File: config.mk
export PLATFORM = asap7
export DESIGN_NAME = wb_queue
export DESIGN_NICKNAME = d
export VERILOG_FILES = /design/src/rtl/wb_queue.sv
export SDC_FILE = /design/constraint.sdc
export NUM_CORES = 1
export LEC_CHECK = 0
export ABC_CLOCK_PERIOD_IN_PS = 236
export BUFFER_PORTS_ARGS = -buffer_cell BUFx2_ASAP7_75t_R
export CORE_UTILIZATION = 35
export CORNER = TC
export CTS_CLUSTER_SIZE = 12
export DETAILED_ROUTE_END_ITERATION = 6
export GPL_TIMING_DRIVEN = 1
export MAX_ROUTING_LAYER = M5
export PLACE_DENSITY = 0.68
export SLEW_MARGIN = 40
export SYNTH_ARGS = -nofsm -noshare
export SYNTH_HDL_FRONTEND = slang
export SYNTH_SLANG_ARGS = --single-unit
File: constraint.sdc
# times in ps, capacitances in fF
create_clock -name clk -period 236 [get_ports clk]
set_input_delay 35.4 -clock clk [delete_from_list [all_inputs] [get_ports clk]]
set_output_delay 35.4 -clock clk [all_outputs]
set_load 5 [all_outputs]
File: src/rtl/wb_queue.sv
// Write-back queue: buffers execute-stage results until the register-file write port is free.
// Define WB_QUEUE_FORWARD_EN to build the operand forwarding lookup; otherwise fwd_hit_*/fwd_data_* read 0.
module wb_queue #(
  parameter int DEPTH = 4
) (
  input  logic                       clk,
  input  logic                       rst,
  input  logic                       in_valid,
  output logic                       in_ready,
  input  logic [4:0]                 in_rd,
  input  logic [31:0]                in_data,
  input  logic                       wb_stall,
  output logic                       wb_enable,
  output logic [5:0]                 wb_addr,
  output logic [31:0]                wb_data,
  input  logic [4:0]                 fwd_addr_1,
  input  logic [4:0]                 fwd_addr_2,
  output logic                       fwd_hit_1,
  output logic                       fwd_hit_2,
  output logic [31:0]                fwd_data_1,
  output logic [31:0]                fwd_data_2,
  output logic [$clog2(DEPTH+1)-1:0] count
);

  localparam int CW = $clog2(DEPTH + 1);
  localparam int PW = (DEPTH > 1) ? $clog2(DEPTH) : 1;
  localparam logic [CW-1:0] DEPTH_C = CW'(DEPTH);

  logic [4:0]    r_rd_mem   [DEPTH];
  logic [31:0]   r_data_mem [DEPTH];
  logic [PW-1:0] r_head;
  logic [PW-1:0] r_tail;
  logic [CW-1:0] r_count;

  logic w_not_empty;
  logic w_pop;
  logic w_accept;
  logic w_push;

  assign w_not_empty = (r_count != '0);
  assign w_pop       = w_not_empty && !wb_stall;
  assign in_ready    = (r_count < DEPTH_C) || w_pop;
  assign w_accept    = in_valid && in_ready;
  // Writes to x0 are architecturally void, so they are accepted but never queued.
  assign w_push      = w_accept && (in_rd != 5'd0);

  assign wb_enable = w_pop;
  assign wb_addr   = w_not_empty ? {1'b0, r_rd_mem[r_head]} : 6'd0;
  assign wb_data   = w_not_empty ? r_data_mem[r_head] : 32'd0;
  assign count     = r_count;

  always_ff @(posedge clk or posedge rst) begin
    if (rst) begin
      r_head  <= '0;
      r_tail  <= '0;
      r_count <= '0;
    end else begin
      if (w_pop) begin
        r_head <= r_head + PW'(1);
      end
      if (w_push) begin
        r_tail <= r_tail + PW'(1);
      end
      case ({w_push, w_pop})
        2'b10:   r_count <= r_count + CW'(1);
        2'b01:   r_count <= r_count - CW'(1);
        default: r_count <= r_count;
      endcase
    end
  end

  // Entry storage is qualified by r_count, so it carries no reset.
  always_ff @(posedge clk) begin
    if (w_push) begin
      r_rd_mem[r_tail]   <= in_rd;
      r_data_mem[r_tail] <= in_data;
    end
  end

`ifdef WB_QUEUE_FORWARD_EN
  logic        w_hit_1;
  logic        w_hit_2;
  logic [31:0] w_fwd_data_1;
  logic [31:0] w_fwd_data_2;

  // Walk oldest to newest so the youngest matching entry wins; the head being
  // popped is still visible, the request being accepted is not.
  always_comb begin
    logic [PW-1:0] w_idx;
    w_hit_1      = 1'b0;
    w_hit_2      = 1'b0;
    w_fwd_data_1 = 32'd0;
    w_fwd_data_2 = 32'd0;
    w_idx        = r_head;
    for (int i = 0; i < DEPTH; i++) begin
      w_idx = r_head + PW'(i);
      if (CW'(i) < r_count) begin
        if ((fwd_addr_1 != 5'd0) && (r_rd_mem[w_idx] == fwd_addr_1)) begin
          w_hit_1      = 1'b1;
          w_fwd_data_1 = r_data_mem[w_idx];
        end
        if ((fwd_addr_2 != 5'd0) && (r_rd_mem[w_idx] == fwd_addr_2)) begin
          w_hit_2      = 1'b1;
          w_fwd_data_2 = r_data_mem[w_idx];
        end
      end
    end
  end

  assign fwd_hit_1  = w_hit_1;
  assign fwd_hit_2  = w_hit_2;
  assign fwd_data_1 = w_fwd_data_1;
  assign fwd_data_2 = w_fwd_data_2;
`else
  logic w_fwd_unused;
  assign w_fwd_unused = ^{fwd_addr_1, fwd_addr_2};

  assign fwd_hit_1  = 1'b0;
  assign fwd_hit_2  = 1'b0;
  assign fwd_data_1 = 32'd0;
  assign fwd_data_2 = 32'd0;
`endif

endmodule

==> flow_summary_export.csv, run 1 <==
group,metric,value,unit
setup_path,crit_family,"buffers and inverters",
routing,route.m4.wl,321,µm
layout,num_antenna_cells,0,
yosys,synth_top_area_cell,"DFFHQNx1",
setup_path,worst-path-buf-inv,3,
global_route,grt_pass1_wl,4.59,mm
layout,synthToLayoutAreaGrowth,27.7,%
yosys,synth_common_cells,"INVx1, BUFx2, DFFHQNx1",
yosys,syn_area,116,µm²
setup_path,arrival,316,ps
floorplanning,die_w,20.2,µm
outcome,outcome,"complete, but fails checks",
global_route,first_global_vias,8440,
clock_tree,cts_num_sinks,155,
yosys,ys_ff_latch,155,
layout,final_area,148,µm²
clock_tree,cts_max_level,4,
routing,finalWirelength,3.07,mm
clock_tree,numCtsBuffers,17,
floorplanning,start_util,0.353,
placement,preCtsSetupSlack,-24.8,ps
setup_path,cpMaxStageDelayCell,"DFFASRHQNx1",
global_route,grt_overflow,0,
timing,fin_crit_sh,1.49,
timing,final.min_clock_period,351,ps
setup_path,required,201,ps
timing,tns,-12683,ps
power_and_ir_drop,p_per_area,39600,nW/µm²
setup_path,start_kind,"flop",
setup_path,cp-end-kind,"primary output",
global_route,grt_max_degree,37,
routing,routed-via-count,9394,
routing,wl_m2,1.21,mm
clock_tree,worstSkewPairLatency,85,ps
timing,hold_viol_final,0,
power_and_ir_drop,total_power,5.85,mW
timing,setup_ws,-115,ps
timing,finClkSkew,5.54,ps
yosys,yosysMostFrequentCell,"INVx1",
yosys,syn_inst,984,
global_route,grt.total_usage,0.116,
power_and_ir_drop,leakagePower,138,nW
layout,fin_cells,1309,
placement,place.gp.congestion,0.582,
routing,ant_nets,0,
yosys,yosys-top-cells-area,"DFFHQNx1, AND4x1, BUFx2, AO21x1, OA211x2",
setup_path,worstSetupPathType,"reg -> out",
setup_path,path_max_fanout,13,
yosys,avgSynthCellArea,0.118,µm²
floorplanning,core-area,328,µm²
routing,drc,0,
routing,drt_iter0_drc,233,
clock_tree,path_clk_slew,17,ps
yosys,seq_area_frac_synth,0.396,
clock_tree,cts_tree,"done",
layout,fillers,1571,
setup_path,critPathMostFrequentCell,"BUFx6f",
routing,vias_per_cell,7.18,
outcome,violations,"setup timing",
timing,slew_headroom,0.788,
floorplanning,die_y,20.2,µm
timing,worst_pin_slew,67.9,ps
routing,wl_per_cell,2.35,µm
placement,placed_area,124,µm²
yosys,async_reset_ff_frac,0.0452,
floorplanning,die_area,407,µm²
timing,rsz0062_at_grt,"true",
layout,drive_above_1_share,0.386,
layout,fin_nets,1214,
yosys,synth_ff_type,"DFFHQNx1",
yosys,ys_warn_count,1,
clock_tree,root_buffer,"BUFx4",
job,maxCapViolCount,0,
setup_path,crit_chain,"BUFx6f, BUFx6f, NAND2x1, OA211x2, OA21x2, BUFx2",
timing,setup_viol,195,
power_and_ir_drop,vdd_drop_max,11.6,mV
layout,final_util,0.450,
clock_tree,cts_buffer_depth,2,
timing,fmax,2850,MHz
routing,drt-pass1-iter-count,4,
yosys,synth.distinct_cells,27,
floorplanning,fp-row-count,67,
floorplanning,io_pins,160,
routing,routed-wl-m3,1.45,mm
timing,slew_viol_final,0,
placement,dp_hpwl,1.74,mm
placement,dp_cells,1176,
placement,portBuffers,82,
min_path,holdCritPathClass,"in -> async",
timing,whs,3.08,ps
yosys,synth_top_area_frac,0.373,
setup_path,crit_path_max_incr_delay,66,ps
-- sequential cells by signal, summed over array words and instances, names as in the netlist --
register and cells:
r_data_mem 128, r_tail 2, r_rd_mem 20, count 3, r_head 2
-- worst min-delay path, cell delays in order --
cell and delay [ps]:
BUFx2 15, BUFx2 17, BUFx2 17, INVx1 7
BUFx2 28
-- metal layers --
metal / vias to the layer above / share of wire / track usage
M7: - / 0 / -
M6: 0 / 0 / -
M5: 0 / 0.028 / 0.0212
M4: 103 / 0.10 / 0.0244
M3: 666 / 0.47 / 0.174
M2: 5045 / 0.39 / 0.216
M1: 3580 / - / -
-- final timing paths --
path / cells past startpoint / endpoint / start / slack (ps)
setup / recovery: 6 / wb_addr[1] / r_head[0]$_DFFE_PP0P_ / -115
hold / removal: 5 / count[0]$_DFFE_PP0P_ / rst / 3
setup reg to reg: 9 / r_data_mem[2][2]$_DFFE_PP_ / count[2]$_DFFE_PP0P_ / -67
hold reg to reg: 1 / r_data_mem[0][0]$_DFFE_PP_ / r_data_mem[0][0]$_DFFE_PP_ / 54
max in group asynchronous: 5 / r_head[1]$_DFFE_PP0P_ / rst / 209
min in group clk: 4 / r_data_mem[2][4]$_DFFE_PP_ / in_data[4] / 6
-- cells by family (layout without fill, tap and decap cells) --
kind of cell           Yosys count  count (layout)  share of synthesized area
AO/OA/AOI/OAI                  265             265                      0.231
XOR/XNOR                         6               6                    0.00831
buffers and inverters          318             437                      0.164
flip-flops                     155             155                      0.396
other                            2              74                   0.000756
AND/OR/NAND/NOR                238             238                      0.200
-- final cells by class --
type                    count  area (µm²)  area share
clock buffers              26        5.32      0.0360
clock inverters             5       0.452     0.00306
inverters                 157        7.01      0.0474
multi-input cells         509        51.2       0.346
flip-flops and latches    155        45.8       0.310
well taps                 134        3.91      0.0264
tie cells                  74        3.24      0.0219
repair buffers            249        30.9       0.209
-- power breakdown --
part,switching (mW),internal [mW]
combinational,1.70,1.70
clock,0.316,0.475
sequential,0.185,1.48
total,2.20,3.65
-- cells in the final DEF (no fill, tap or decap), types with 2 or more instances in the layout --
cell,netlist,layout
BUFx10,0,19
OR3x2,0,3
DFFASRHQNx1,7,7
INVx6,0,2
DFFHQNx1,148,148
INVx1,156,151
NAND2x2,0,2
OR4x1,38,38
BUFx4f,0,7
AOI21x1,2,2
NAND2x1,76,74
TIEHIx1,1,7
BUFx3,7,26
BUFx6f,4,95
INVx3,0,3
OA211x2,76,76
BUFx12f,0,28
BUFx2,150,97
BUFx24,0,2
INVx2,1,4
INVx4,0,2
NOR2x1,4,3
AND4x1,111,111
AO21x1,110,110
XNOR2x2,5,5
TIELOx1,1,67
OA21x2,75,75
-- what timing repair did --
item                       in CTS  in global routing
pin swaps                      71                 47
setup endpoints to repair     192                195
gates resized for setup       169                 80
setup buffers                  29                  6
hold buffers                   35                  0
hold endpoints to repair      102                  0
cloned                         39                  4
No activity file was read; power rests on OpenSTA's default activity.
==> run 2, diff against run 1 <==
- ABC_CLOCK_PERIOD_IN_PS: 236 -> 410
- PLACE_DENSITY: 0.68 -> 0.66
- clock period: 236 -> 410 ps (I/O delays scaled with it)
==> run 2 against run 1 <==
  * Via count shrank 10%
  * Utilization shrank 6.5 points
  * Flip-flop and latch count is the same
  * Cell area shrank 15%
  * Setup slack gained 110 ps
  * Die area is the same
  * Non-clock buffer count shrank 138
  * Sequential share of layout area grew 5.3 points
  * Clock power shrank 41%
  * Critical path depth shrank 1
  * Critical endpoint is now wb_data[13]
  * Largest cell class unchanged
  * Wire length shrank 15%
  * Clock-buffer cell count grew 2
  * The run still ends with setup timing unresolved
==> flow_summary_export.csv, run 2 (synthesis gave the netlist of run 1 again) <==
group,metric,value,unit
clock_tree,path_clk_slew,16,ps
min_path,holdCritPathClass,"in -> async",
timing,tns,-24.3,ps
setup_path,required,349,ps
power_and_ir_drop,clkPwrFrac,0.156,
routing,drt_iter0_drc,248,
setup_path,crit_path_max_incr_delay,80,ps
routing,wl_per_cell,2.22,µm
power_and_ir_drop,swShare,0.388,
timing,worst_pin_slew,180,ps
power_and_ir_drop,power_frac_seq,0.319,
floorplanning,fp-row-count,67,
placement,placed_area,119,µm²
placement,place.gp.congestion,0.543,
clock_tree,cts_num_sinks,155,
routing,drt-pass1-iter-count,4,
setup_path,cpMaxStageDelayCell,"DFFASRHQNx1",
outcome,outcome,"complete, but fails checks",
routing,routed-via-count,8436,
power_and_ir_drop,internal-power,1.84,mW
routing,finalWirelength,2.60,mm
power_and_ir_drop,p_per_area,23800,nW/µm²
setup_path,start_kind,"flop",
placement,portBuffers,82,
layout,num_antenna_cells,0,
routing,route.m4.wl,236,µm
routing,ant_nets,0,
global_route,grt.total_usage,0.0982,
setup_path,cp-end-kind,"primary output",
clock_tree,worstSkewPairLatency,85,ps
setup_path,crit_chain,"BUFx12, NAND2x1, OA211x2, OA21x2, BUFx2",
setup_path,path_max_fanout,72,
layout,final_common_cell,"INVx1",
global_route,grt_overflow,0,
power_and_ir_drop,combPwrFrac,0.525,
outcome,violations,"setup timing",
clock_tree,cts_max_level,4,
routing,drc,0,
power_and_ir_drop,vdd_drop_max,6.39,mV
layout,final_cell_mix,"INVx1, DFFHQNx1, AND4x1, AO21x1, BUFx2",
routing,vias_per_cell,7.20,
placement,dp_hpwl,1.51,mm
layout,fillers,1649,
timing,fin_crit_sh,1.01,
clock_tree,cts_buffer_depth,2,
timing,slew_headroom,0.439,
global_route,first_global_vias,7494,
timing,setup_ws,-5.55,ps
floorplanning,die_y,20.2,µm
layout,drive_above_1_share,0.296,
layout,multi_input_area,50.9,µm²
setup_path,arrival,354,ps
layout,ff_latch_area,45.8,µm²
timing,setup_viol,7,
routing,routed-wl-m3,1.22,mm
power_and_ir_drop,switchingPower,1.17,mW
timing,rsz0062_at_grt,"true",
layout,fin_nets,1076,
layout,largest_register_ffs,128,
timing,hold_viol_final,0,
power_and_ir_drop,total_power,3.00,mW
layout,final_util,0.385,
timing,finClkSkew,5.50,ps
floorplanning,start_util,0.353,
floorplanning,die_area,407,µm²
power_and_ir_drop,leakagePower,102,nW
layout,regMostFlops,"r_data_mem",
timing,final.min_clock_period,416,ps
floorplanning,io_pins,160,
timing,fmax,2410,MHz
job,maxCapViolCount,0,
layout,synthToLayoutAreaGrowth,9.17,%
clock_tree,root_buffer,"BUFx4",
floorplanning,die_w,20.2,µm
global_route,grt_max_degree,114,
setup_path,worstSetupPathType,"reg -> out",
floorplanning,core-area,328,µm²
clock_tree,numCtsBuffers,17,
timing,slew_viol_final,0,
layout,final_area,126,µm²
clock_tree,cts_tree,"done",
global_route,grt_pass1_wl,3.91,mm
routing,wl_m2,1.06,mm
-- run 2: cell count changes in the layout (fill, tap and decap cells not counted), sizes merged --
| cell | before | now |
|---|---|---|
| BUF | 275 | 139 |
| INV | 162 | 161 |
-- run 2: final cells by class --
class	instances	area share
tap	134	0.0309
multi-input combinational	509	0.403
sequential	155	0.363
inverter	157	0.0547
tie	74	0.0256
timing repair buffer	111	0.0752
clock inverter	4	0.00312
clock buffer	28	0.0448
-- run 2: through the flow --
step / setup slack (ps) / hold slack, ps / instances
after global placement: 85.4 / 53.8 / 1134
after CTS: 7.55 / 2.89 / 1167
after floorplan: 113 / 52.3 / 1056
after detailed placement: 86.4 / 54.2 / 1134
final: -5.55 / 4.27 / 1172
after global routing: -5.53 / 1.69 / 1172
-- run 2: routing by layer --
layer | global-route usage | share of wire | vias up
M1 | - | - | 3305
M2 | 0.184 | 0.41 | 4544
M3 | 0.142 | 0.47 | 483
M4 | 0.0232 | 0.091 | 104
M5 | 0.0198 | 0.031 | 0
M6 | - | 0 | 0
M7 | - | 0 | -
-- run 2: power by group through the flow --
stage                     Clock, mW  Sequential [mW]  Combinational (mW)
after floorplan                   0            0.966                1.34
after global placement            0            0.974                1.54
after detailed placement          0            0.975                1.55
after CTS                     0.471            0.959                1.55
after global routing          0.485            0.970                1.65
final                         0.468            0.958                1.58
-- run 2: path summary, 6_finish.rpt --
kind                                                  from                         end  slack (ps)  depth (start not counted)
worst min register to register  r_data_mem[0][0]$_DFFE_PP_  r_data_mem[0][0]$_DFFE_PP_          54                          1
worst max-delay path                 r_head[0]$_DFFE_PP0P_                 wb_data[13]          -6                          5
worst max register to register        count[2]$_DFFE_PP0P_        count[1]$_DFFE_PP0P_         102                          6
worst min-delay path                                   rst        count[1]$_DFFE_PP0P_           4                          3
max in group asynchronous                              rst       r_tail[0]$_DFFE_PP0P_         380                          3
min in group clk                                in_data[0]  r_data_mem[1][0]$_DFFE_PP_          13                          3
-- run 2: timing repair --
action	CTS	global route
gates resized for setup	1	7
setup buffers	0	2
setup endpoints to repair	20	30
hold buffers	1	0
gates cloned	0	1
pin swaps	0	1
endpoints found under the hold margin	7	0
-- run 2: worst max-delay path, delay by kind of cell (launching register included) --
family	cells	cell delay [ps]
buf+inv	2	75
simple gates	1	31
flops	1	80
compound gates	2	53
